`config.mk`:
```
export PLATFORM = ihp-sg13g2
export DESIGN_NAME = io_port_hub
export DESIGN_NICKNAME = d
export VERILOG_FILES = /design/src/rtl/io_hub_pkg.sv /design/src/rtl/irq_edge_latch.sv /design/src/rtl/io_port_hub.sv
export SDC_FILE = /design/constraint.sdc
export NUM_CORES = 1
export LEC_CHECK = 0
export BUFFER_PORTS_ARGS = -buffer_cell sg13g2_buf_1
export CAP_MARGIN = 20
export CORE_MARGIN = 35
export CORE_UTILIZATION = 55
export DETAILED_ROUTE_END_ITERATION = 8
export MAX_ROUTING_LAYER = Metal4
export PLACE_DENSITY = 0.83
export SYNTH_ARGS = -nofsm -noshare
export SYNTH_HDL_FRONTEND = slang
export SYNTH_HIERARCHICAL = 1
export SYNTH_SLANG_ARGS = --single-unit
```
`constraint.sdc`:
```
create_clock -name CLK -period 1.9 [get_ports CLK]
set_input_delay 0.38 -clock CLK [delete_from_list [all_inputs] [get_ports CLK]]
set_output_delay 0.38 -clock CLK [all_outputs]
set_load 0.1 [all_outputs]
```
`src/rtl/io_hub_pkg.sv`:
```
// Shared constants for the MCU I/O port hub: IRQ register offsets and default base port IDs.
package io_hub_pkg;

  localparam int IRQ_OFS_MASK = 0;
  localparam int IRQ_OFS_PEND = 1;
  localparam int IRQ_OFS_PRIO = 2;

  localparam int DEF_IN_BASE  = 'h20;
  localparam int DEF_OUT_BASE = 'h40;
  localparam int DEF_IRQ_BASE = 'hF0;

  localparam int MAX_IN     = 16;
  localparam int MAX_OUT    = 16;
  localparam int MAX_IRQ    = 8;
  localparam int PRIO_IDX_W = 3;

endpackage

```
`src/rtl/irq_edge_latch.sv`:
```
// One interrupt source: 2-flop synchroniser, rising-edge detector and sticky W1C pending bit.
module irq_edge_latch (
  input  logic CLK,
  input  logic RESET_N,
  input  logic src,
  input  logic clr,
  output logic pend
);

  logic sync_p0, sync_p1, edge_p2;
  logic vld_p0, vld_p1;
  logic armed;
  logic rise;

  // armed only after a genuine synchronised low, so a source already high at reset release never fires
  assign rise = sync_p1 & ~edge_p2 & armed;

  always_ff @(posedge CLK or negedge RESET_N) begin
    if (!RESET_N) begin
      sync_p0 <= 1'b0;
      sync_p1 <= 1'b0;
      edge_p2 <= 1'b0;
      vld_p0  <= 1'b0;
      vld_p1  <= 1'b0;
      armed   <= 1'b0;
      pend    <= 1'b0;
    end else begin
      sync_p0 <= src;
      sync_p1 <= sync_p0;
      edge_p2 <= sync_p1;
      vld_p0  <= 1'b1;
      vld_p1  <= vld_p0;
      armed   <= armed | (vld_p1 & ~sync_p1);
      // a set on the same edge as a clear wins
      pend    <= rise | (pend & ~clr);
    end
  end

endmodule

```
`src/rtl/io_port_hub.sv`:
```
// MCU port hub: combinational read mux over input ports and IRQ registers, strobed output
// registers with write pulses, and a masked, prioritised interrupt controller.
module io_port_hub
  import io_hub_pkg::*;
#(
  parameter int DATA_W   = 8,
  parameter int NUM_IN   = 4,
  parameter int NUM_OUT  = 4,
  parameter int NUM_IRQ  = 4,
  parameter int IN_BASE  = DEF_IN_BASE,
  parameter int OUT_BASE = DEF_OUT_BASE,
  parameter int IRQ_BASE = DEF_IRQ_BASE
) (
  input  logic                       CLK,
  input  logic                       RESET_N,
  input  logic [DATA_W-1:0]          PORT_ID,
  input  logic [DATA_W-1:0]          OUT_PORT,
  input  logic                       IO_STRB,
  input  logic [NUM_IN*DATA_W-1:0]   IN_DATA,
  input  logic [NUM_IRQ-1:0]         IRQ_SRC,
  output logic [DATA_W-1:0]          IN_PORT,
  output logic [NUM_OUT*DATA_W-1:0]  OUT_DATA,
  output logic [NUM_OUT-1:0]         OUT_WSTB,
  output logic                       INTERRUPT
);

  if (NUM_IN < 1 || NUM_IN > MAX_IN) begin : g_bad_num_in
    $error("io_port_hub: NUM_IN must be 1..16");
  end
  if (NUM_OUT < 1 || NUM_OUT > MAX_OUT) begin : g_bad_num_out
    $error("io_port_hub: NUM_OUT must be 1..16");
  end
  if (NUM_IRQ < 1 || NUM_IRQ > MAX_IRQ) begin : g_bad_num_irq
    $error("io_port_hub: NUM_IRQ must be 1..8");
  end
  if (DATA_W < PRIO_IDX_W + 1 || DATA_W < NUM_IRQ || DATA_W > 32) begin : g_bad_data_w
    $error("io_port_hub: DATA_W too narrow for IRQ registers or wider than 32");
  end
  if (IN_BASE < 0 || OUT_BASE < 0 || IRQ_BASE < 0) begin : g_bad_base
    $error("io_port_hub: base port IDs must be non-negative");
  end

  function automatic logic [DATA_W-1:0] id_at(input int base, input int ofs);
    return DATA_W'(base + ofs);
  endfunction

  logic [NUM_OUT-1:0]    out_hit;
  logic                  mask_wr;
  logic [NUM_IRQ-1:0]    pend_clr;
  logic [NUM_IRQ-1:0]    pend;
  logic [NUM_IRQ-1:0]    mask;
  logic [NUM_IRQ-1:0]    active;
  logic                  prio_vld;
  logic [PRIO_IDX_W-1:0] prio_idx;

  always_comb begin
    out_hit = '0;
    for (int j = 0; j < NUM_OUT; j++) begin
      out_hit[j] = IO_STRB && (PORT_ID == id_at(OUT_BASE, j));
    end
  end

  assign mask_wr  = IO_STRB && (PORT_ID == id_at(IRQ_BASE, IRQ_OFS_MASK));
  assign pend_clr = {NUM_IRQ{IO_STRB && (PORT_ID == id_at(IRQ_BASE, IRQ_OFS_PEND))}}
                    & OUT_PORT[NUM_IRQ-1:0];

  for (genvar k = 0; k < NUM_IRQ; k++) begin : g_irq
    irq_edge_latch u_latch (
      .CLK     (CLK),
      .RESET_N (RESET_N),
      .src     (IRQ_SRC[k]),
      .clr     (pend_clr[k]),
      .pend    (pend[k])
    );
  end

  // lowest index wins
  always_comb begin
    active   = pend & mask;
    prio_vld = |active;
    prio_idx = '0;
    for (int i = NUM_IRQ - 1; i >= 0; i--) begin
      if (active[i]) prio_idx = PRIO_IDX_W'(i);
    end
  end

  always_comb begin
    IN_PORT = '0;
    for (int i = 0; i < NUM_IN; i++) begin
      if (PORT_ID == id_at(IN_BASE, i)) IN_PORT = IN_DATA[i*DATA_W +: DATA_W];
    end
    if (PORT_ID == id_at(IRQ_BASE, IRQ_OFS_MASK)) begin
      IN_PORT[NUM_IRQ-1:0] = mask;
    end else if (PORT_ID == id_at(IRQ_BASE, IRQ_OFS_PEND)) begin
      IN_PORT[NUM_IRQ-1:0] = pend;
    end else if (PORT_ID == id_at(IRQ_BASE, IRQ_OFS_PRIO)) begin
      IN_PORT[DATA_W-1]       = prio_vld;
      IN_PORT[PRIO_IDX_W-1:0] = prio_idx;
    end
  end

  always_ff @(posedge CLK or negedge RESET_N) begin
    if (!RESET_N) begin
      OUT_DATA  <= '0;
      OUT_WSTB  <= '0;
      mask      <= '0;
      INTERRUPT <= 1'b0;
    end else begin
      OUT_WSTB <= out_hit;
      for (int j = 0; j < NUM_OUT; j++) begin
        if (out_hit[j]) OUT_DATA[j*DATA_W +: DATA_W] <= OUT_PORT;
      end
      if (mask_wr) mask <= OUT_PORT[NUM_IRQ-1:0];
      INTERRUPT <= |active;
    end
  end

endmodule

```
==> impl_results.md, run 1 <==
- Post-Syn Instances: 215
- Clk slew on worst S/H paths: 0.03 ns
- Num CTS Buffers: 17
- Reg power frac: 60.5%
- CORE AREA: 0.00921 mm2
- Slew of the pin with the lowest slew margin: 0.462 ns
- Ports: 100
- Area grow syn2layout: 25.4%
- Slew Limit Fails: 0
- Comb pwr share: 8.3%
- Placed cell area: 0.00612 mm2
- Port-buffer cells: 99
- Power Total: 0.00333 W
- Most common cell in the netlist: dfrbpq_1
- Internal: 0.00272 W
- Fillcell total: 390
- Initial antenna violation count: 0
- Setup TNS: 0 ns
- CTS Buffer Depth: 2
- Final setup violating endpoints: 0
- CTS tree: built
- Startpoint types: input port
- Final GP Congestion: 0.726
- Dominant cell type by area after synthesis: dfrbpq_1
- Detailed router's first-iteration violation count: 84
- 1st-pass router iterations: 4
- Skew-Pair Late Insertion Delay: 0.33 ns
- WHS Path Cells: 1
- Layout Nets: 401
- Psw: 0.000611 W
- Largest net degree at the start of global routing: 17
- Die area: 0.0281 mm2
- Diodes inserted: 0
- Top-area cell type share of the netlist area: 64.5%
- Static Leak: 214 nW
- Final Hold Fails: 0
- Chip Height: 168 um
- Total of max-cap violations: 0
- FP Rows: 25
- Placed Instances: 327
- Total global routing overflow: 0
- H-tree depth: 4
- Global-route wire length before repair: 16.9 mm
- Power Density: 507 mW/mm2
- Max transition margin: 81.6%
- Drt wl/cell: 32.9 um
- Worst EP required: 1.52 ns
- Synth unique cells: 29
- Post-route insts no fill: 355
- Syn Nets: 270
- CTS root buffer: buf_4
- CP Capture Type: primary output
- Unrepaired setup endpoints after global routing: no
- F_max: 564 MHz
- Peak supply drop: 4.76 mV
- Seq/Total Area, Yosys: 64.5%
- Most common library cells after synthesis: dfrbpq_1, mux2_1, and2_1
- Synth Warn #: 7
- Max-fanout violation count: 1
- Worst R2R Path Depth: 2
- Part of the cycle the worst path needs: 93.3%
- Number of clock sinks: 69
- TAP cells: 0
- DRC viols: 0
- Area contributors post-synth: dfrbpq_1, mux2_1, mux4_1
- Worst Skew: 0.00150 ns
- Crit path arrival time: 1.39 ns
- Post-CTS resize count: 0
- Vias: 2093
- Finished Cell Area: 0.00657 mm2
- Clock power share: 31.2%
- Share of layout cells above drive strength 1: 10.1%
- Status: finished with violations
- Mapped Area: 0.00524 mm2
- Main synth FF type: dfrbpq_1
- CP Max Fanout: 7
- # hold bufs at CTS: 0
- Sw Ratio: 18.3%
- DP Wirelength: 9.66 mm
- Post-Route WL: 11.7 mm
- Avg Inst Size Synth: 24.4 um2
- Routed Antenna Nets: 0
- Vias/cell: 5.90
- Hold Path Class: input port to register
- Failing checks: fanout limit
- Final Util: 71.4%
- Crit path kind: input port to primary output
- Vias in the first global route: 2202
- Postcts setup bufs: 0
- Total Routing Usage GR: 7.72%
- Crit path time final: 1.77 ns
- Flops & latches, synth: 69
- Starting Density: 56.9%
- Die width: 168 um
[kinds of logic after synthesis]
logic type / synth area share [%]
AOI/OAI and AO/OA: 6.22
buffers and inverters: 2.77
DFF: 64.5
muxes: 15.4
other: 0.554
and+or+nand+nor: 10.6
[per-layer routing]
layer	vias to the layer above	track usage (%)	wire [um]
Metal4	0	0	219
Metal3	38	9.75	5840
Metal1	1086	-	-
Metal2	969	12.9	5610
Metal5	-	-	0
[sequential cells by signal, indices dropped and copies added, names as in the netlist]
register / cells
INTERRUPT: 1
g_irq.u_latch/sync_p0: 4
g_irq.u_latch/pend: 4
g_irq.u_latch/vld_p0: 4
g_irq.u_latch/vld_p1: 4
OUT_WSTB: 4
OUT_DATA: 32
g_irq.u_latch/armed: 4
g_irq.u_latch/sync_p1: 4
g_irq.u_latch/edge_p2: 4
mask: 4
[placed cells by master (no fill, tap or decap), types with 2 or more instances in the layout]
master | synthesis | routed
buf_1 | 1 | 109
dfrbpq_1 | 69 | 69
mux2_1 | 36 | 36
buf_8 | 1 | 21
inv_1 | 8 | 19
and2_1 | 15 | 15
a22oi_1 | 10 | 10
o21ai_1 | 10 | 10
nand2_1 | 8 | 8
nand3_1 | 7 | 7
a21o_1 | 6 | 6
and3_1 | 4 | 4
a21oi_1 | 4 | 4
mux4_1 | 4 | 4
buf_4 | 3 | 4
nand2_2 | 4 | 4
nand2b_1 | 4 | 4
tiehi | 4 | 4
nor3_2 | 3 | 3
buf_2 | 3 | 3
and4_1 | 2 | 2
or2_1 | 2 | 2
[power by group through the flow]
stage / clock (W) / combinational [W] / sequential, W
4_1_cts: 0.00106 / 0.000279 / 0.00202
3_3_place_gp: 0 / 0.000273 / 0.00203
6_report: 0.00104 / 0.000277 / 0.00202
3_5_place_dp: 0 / 0.000279 / 0.00203
2_1_floorplan: 0 / 0.0000612 / 0.00215
5_1_grt: 0.00111 / 0.000291 / 0.00202
[worst paths after layout]
| kind | endpoint | slack (ns) | start |
|---|---|---|---|
| worst min-delay path | g_irq[2].u_latch/sync_p0$_DFF_PN0_ | 0.13 | IRQ_SRC[2] |
| worst max register to register | INTERRUPT$_DFF_PN0_ | 1.34 | g_irq[2].u_latch/pend$_DFF_PN0_ |
| min in group asynchronous | g_irq[3].u_latch/sync_p0$_DFF_PN0_ | 0.39 | RESET_N |
| worst min register to register | g_irq[1].u_latch/sync_p1$_DFF_PN0_ | 0.19 | g_irq[1].u_latch/sync_p0$_DFF_PN0_ |
| worst max-delay path | IN_PORT[0] | 0.13 | PORT_ID[7] |
| max in group asynchronous | OUT_DATA[21]$_DFFE_PN0P_ | 1.04 | RESET_N |
[stage by stage]
step / worst slack (ns) / hold WS, ns
6_report: 0.128 / 0.133
5_1_grt: 0.0660 / 0.0971
4_1_cts: 0.136 / 0.120
3_5_place_dp: 0.142 / 0.184
3_3_place_gp: 0.191 / 0.184
2_1_floorplan: 0.0453 / 0.184
[final cells by class]
| type | count | area (um2) | area share [%] |
|---|---|---|---|
| tie | 4 | 29.0 | 0.442 |
| multi-input combinational | 126 | 1690 | 25.7 |
| timing repair buffer | 120 | 980 | 14.9 |
| clock inverter | 11 | 59.9 | 0.911 |
| clock buffer | 17 | 392 | 5.96 |
| inverter | 8 | 43.5 | 0.663 |
| sequential | 69 | 3380 | 51.4 |
[critical path, stage by stage]
cell	delay (ns)
buf_1	0.10
nor3_2	0.18
and2_1	0.21
and2_1	0.19
a22oi_1	0.10
o21ai_1	0.08
buf_8	0.15
(Power assumes the default switching activity.)
==> run 2: changes to the inputs <==
==> constraint.sdc (replaced) <==
create_clock -name CLK -period 1.9 [get_ports CLK]
set_input_delay 0.095 -clock CLK [delete_from_list [all_inputs] [get_ports CLK]]
set_output_delay 0.095 -clock CLK [all_outputs]
set_load 0.1 [all_outputs]
==> run 2 against run 1 <==
The flow still finishes with violations (fanout limit). Cell count increased by 0.85%. Power decreased by 0.15%. Flip-flop and latch count unchanged. First-iteration DRC count increased by 73%. Clock power about the same.
==> impl_results.md, run 2 (synthesis results as in run 1) <==
- Static Leak: 209 nW
- Vias in the first global route: 2177
- Vias: 2057
- Starting Density: 56.9%
- CORE AREA: 0.00921 mm2
- Peak supply drop: 6.64 mV
- Detailed router's first-iteration violation count: 145
- Ports: 100
- Reg with most FFs: OUT_DATA
- Finished Cell Area: 0.00655 mm2
- Number of clock sinks: 69
- Part of the cycle the worst path needs: 72.0%
- Drt wl/cell: 32.6 um
- F_max: 731 MHz
- Die area: 0.0281 mm2
- Initial antenna violation count: 0
- Chip Height: 168 um
- Share of layout cells above drive strength 1: 8.10%
- Cell Chain, Critical Path: buf_1 -> nor3_2 -> and2_1 -> and2_1 -> a22oi_1 -> o21ai_1 -> buf_1
- Global-route wire length before repair: 16.8 mm
- Fillcell total: 409
- Largest net degree at the start of global routing: 17
- CTS Buffer Depth: 2
- CP max-delay cell: buf_1
- Failing checks: fanout limit
- Vias/cell: 5.75
- Largest register FFs: 32
- CTS tree: built
- Power Total: 0.00333 W
- CTS root buffer: buf_4
- Skew-Pair Late Insertion Delay: 0.32 ns
- Post-Route WL: 11.7 mm
- Slew of the pin with the lowest slew margin: 0.454 ns
- Commonest non-fill, non-tap cell in the layout: buf_1
- Routed Antenna Nets: 0
- 1st-pass router iterations: 4
- Crit path time final: 1.37 ns
- FP Rows: 25
- CP peak stage delay: 0.37 ns
- DRC viols: 0
- Unrepaired setup endpoints after global routing: no
- Max-fanout violation count: 1
- Layout Nets: 404
- TAP cells: 0
- Seq. cell area: 0.00338 mm2
- DP Wirelength: 9.59 mm
- Total of max-cap violations: 0
- CP Max Fanout: 7
- WL Metal2: 5.52 mm
- Post-CTS resize count: 0
- Most frequent cells in the layout: buf_1, dfrbpq_1, mux2_1
- Crit path kind: input port to primary output
- Area of the multi-input gates: 0.00169 mm2
- Final setup violating endpoints: 0
- Total Routing Usage GR: 7.66%
- Slew Limit Fails: 0
- Crit path arrival time: 1.27 ns
- Die width: 168 um
- Worst Skew: 0.00310 ns
- Critical path startpoint: PORT_ID[7]
- Area grow syn2layout: 24.9%
- Total global routing overflow: 0
- CP Capture Type: primary output
- H-tree depth: 4
- Status: finished with violations
- Startpoint types: input port
- Num CTS Buffers: 17
- Hold Path Class: input port to asynchronous set/reset pin
- Final GP Congestion: 0.735
- Metal3 wire length: 5.81 mm
- Clk slew on worst S/H paths: 0.03 ns
- Setup TNS: 0 ns
- Diodes inserted: 0
- R2r startpoint: mask[1]$_DFFE_PN0P_
- Power Density: 508 mW/mm2
- Metal4 WL: 338 um
- Max transition margin: 81.9%
- Worst EP required: 1.80 ns
- Placed cell area: 0.00600 mm2
- Port-buffer cells: 99
- Final Hold Fails: 0
## run 2: stage by stage
stage	hold WS, ns	utilization (%)	std cells	setup WS (ns)
finish	0.0170	71.1	358	0.531
global route	0.00252	71.1	358	0.437
CTS	0.00294	71.1	358	0.550
detailed placement	0.179	65.1	324	0.556
global placement	0.179	65.1	324	0.603
floorplan	0.127	-	215	0.615
## run 2: worst paths after layout
check	to	slack [ns]	cells after the start
max in group asynchronous	OUT_DATA[15]$_DFFE_PN0P_	1.37	3
worst max register to register	INTERRUPT$_DFF_PN0_	1.34	2
worst max-delay path	IN_PORT[2]	0.53	7
worst min-delay path	g_irq[3].u_latch/vld_p1$_DFF_PN0_	0.02	1
min in group CLK	OUT_DATA[14]$_DFFE_PN0P_	0.02	2
worst min register to register	g_irq[2].u_latch/vld_p1$_DFF_PN0_	0.19	0
## run 2: repair_timing
item	4_1_cts	5_1_grt
setup buffers	0	0
hold endpoints to repair	9	0
hold buffers	6	0
## run 2: per-layer routing
layer / GRT usage, % / up-vias / share of wire, %
Metal1: - / 1097 / -
Metal2: 12.7 / 916 / 47
Metal3: 9.76 / 44 / 50
Metal4: 0 / 0 / 2.9
Metal5: - / - / 0
## run 2: cell type report
type | count | share of cell area [%]
flip-flops and latches | 69 | 51.6
tie cells | 4 | 0.443
inverters | 8 | 0.665
repair buffers | 123 | 14.6
multi-input cells | 126 | 25.8
clock buffers | 17 | 5.99
clock inverters | 11 | 0.915
## run 2: worst max-delay path: cells and delay by family
kind | cells | cell delay [ns]
buf+inv | 2 | 0.47
compound gates | 2 | 0.15
simple gates | 3 | 0.55
## run 2: where the power goes
part | internal (W) | total [W] | switching [W]
registers | 0.00200 | 0.00202 | 0.0000177
clock network | 0.000650 | 0.00103 | 0.000380
logic | 0.0000749 | 0.000280 | 0.000205
total | 0.00272 | 0.00333 | 0.000603
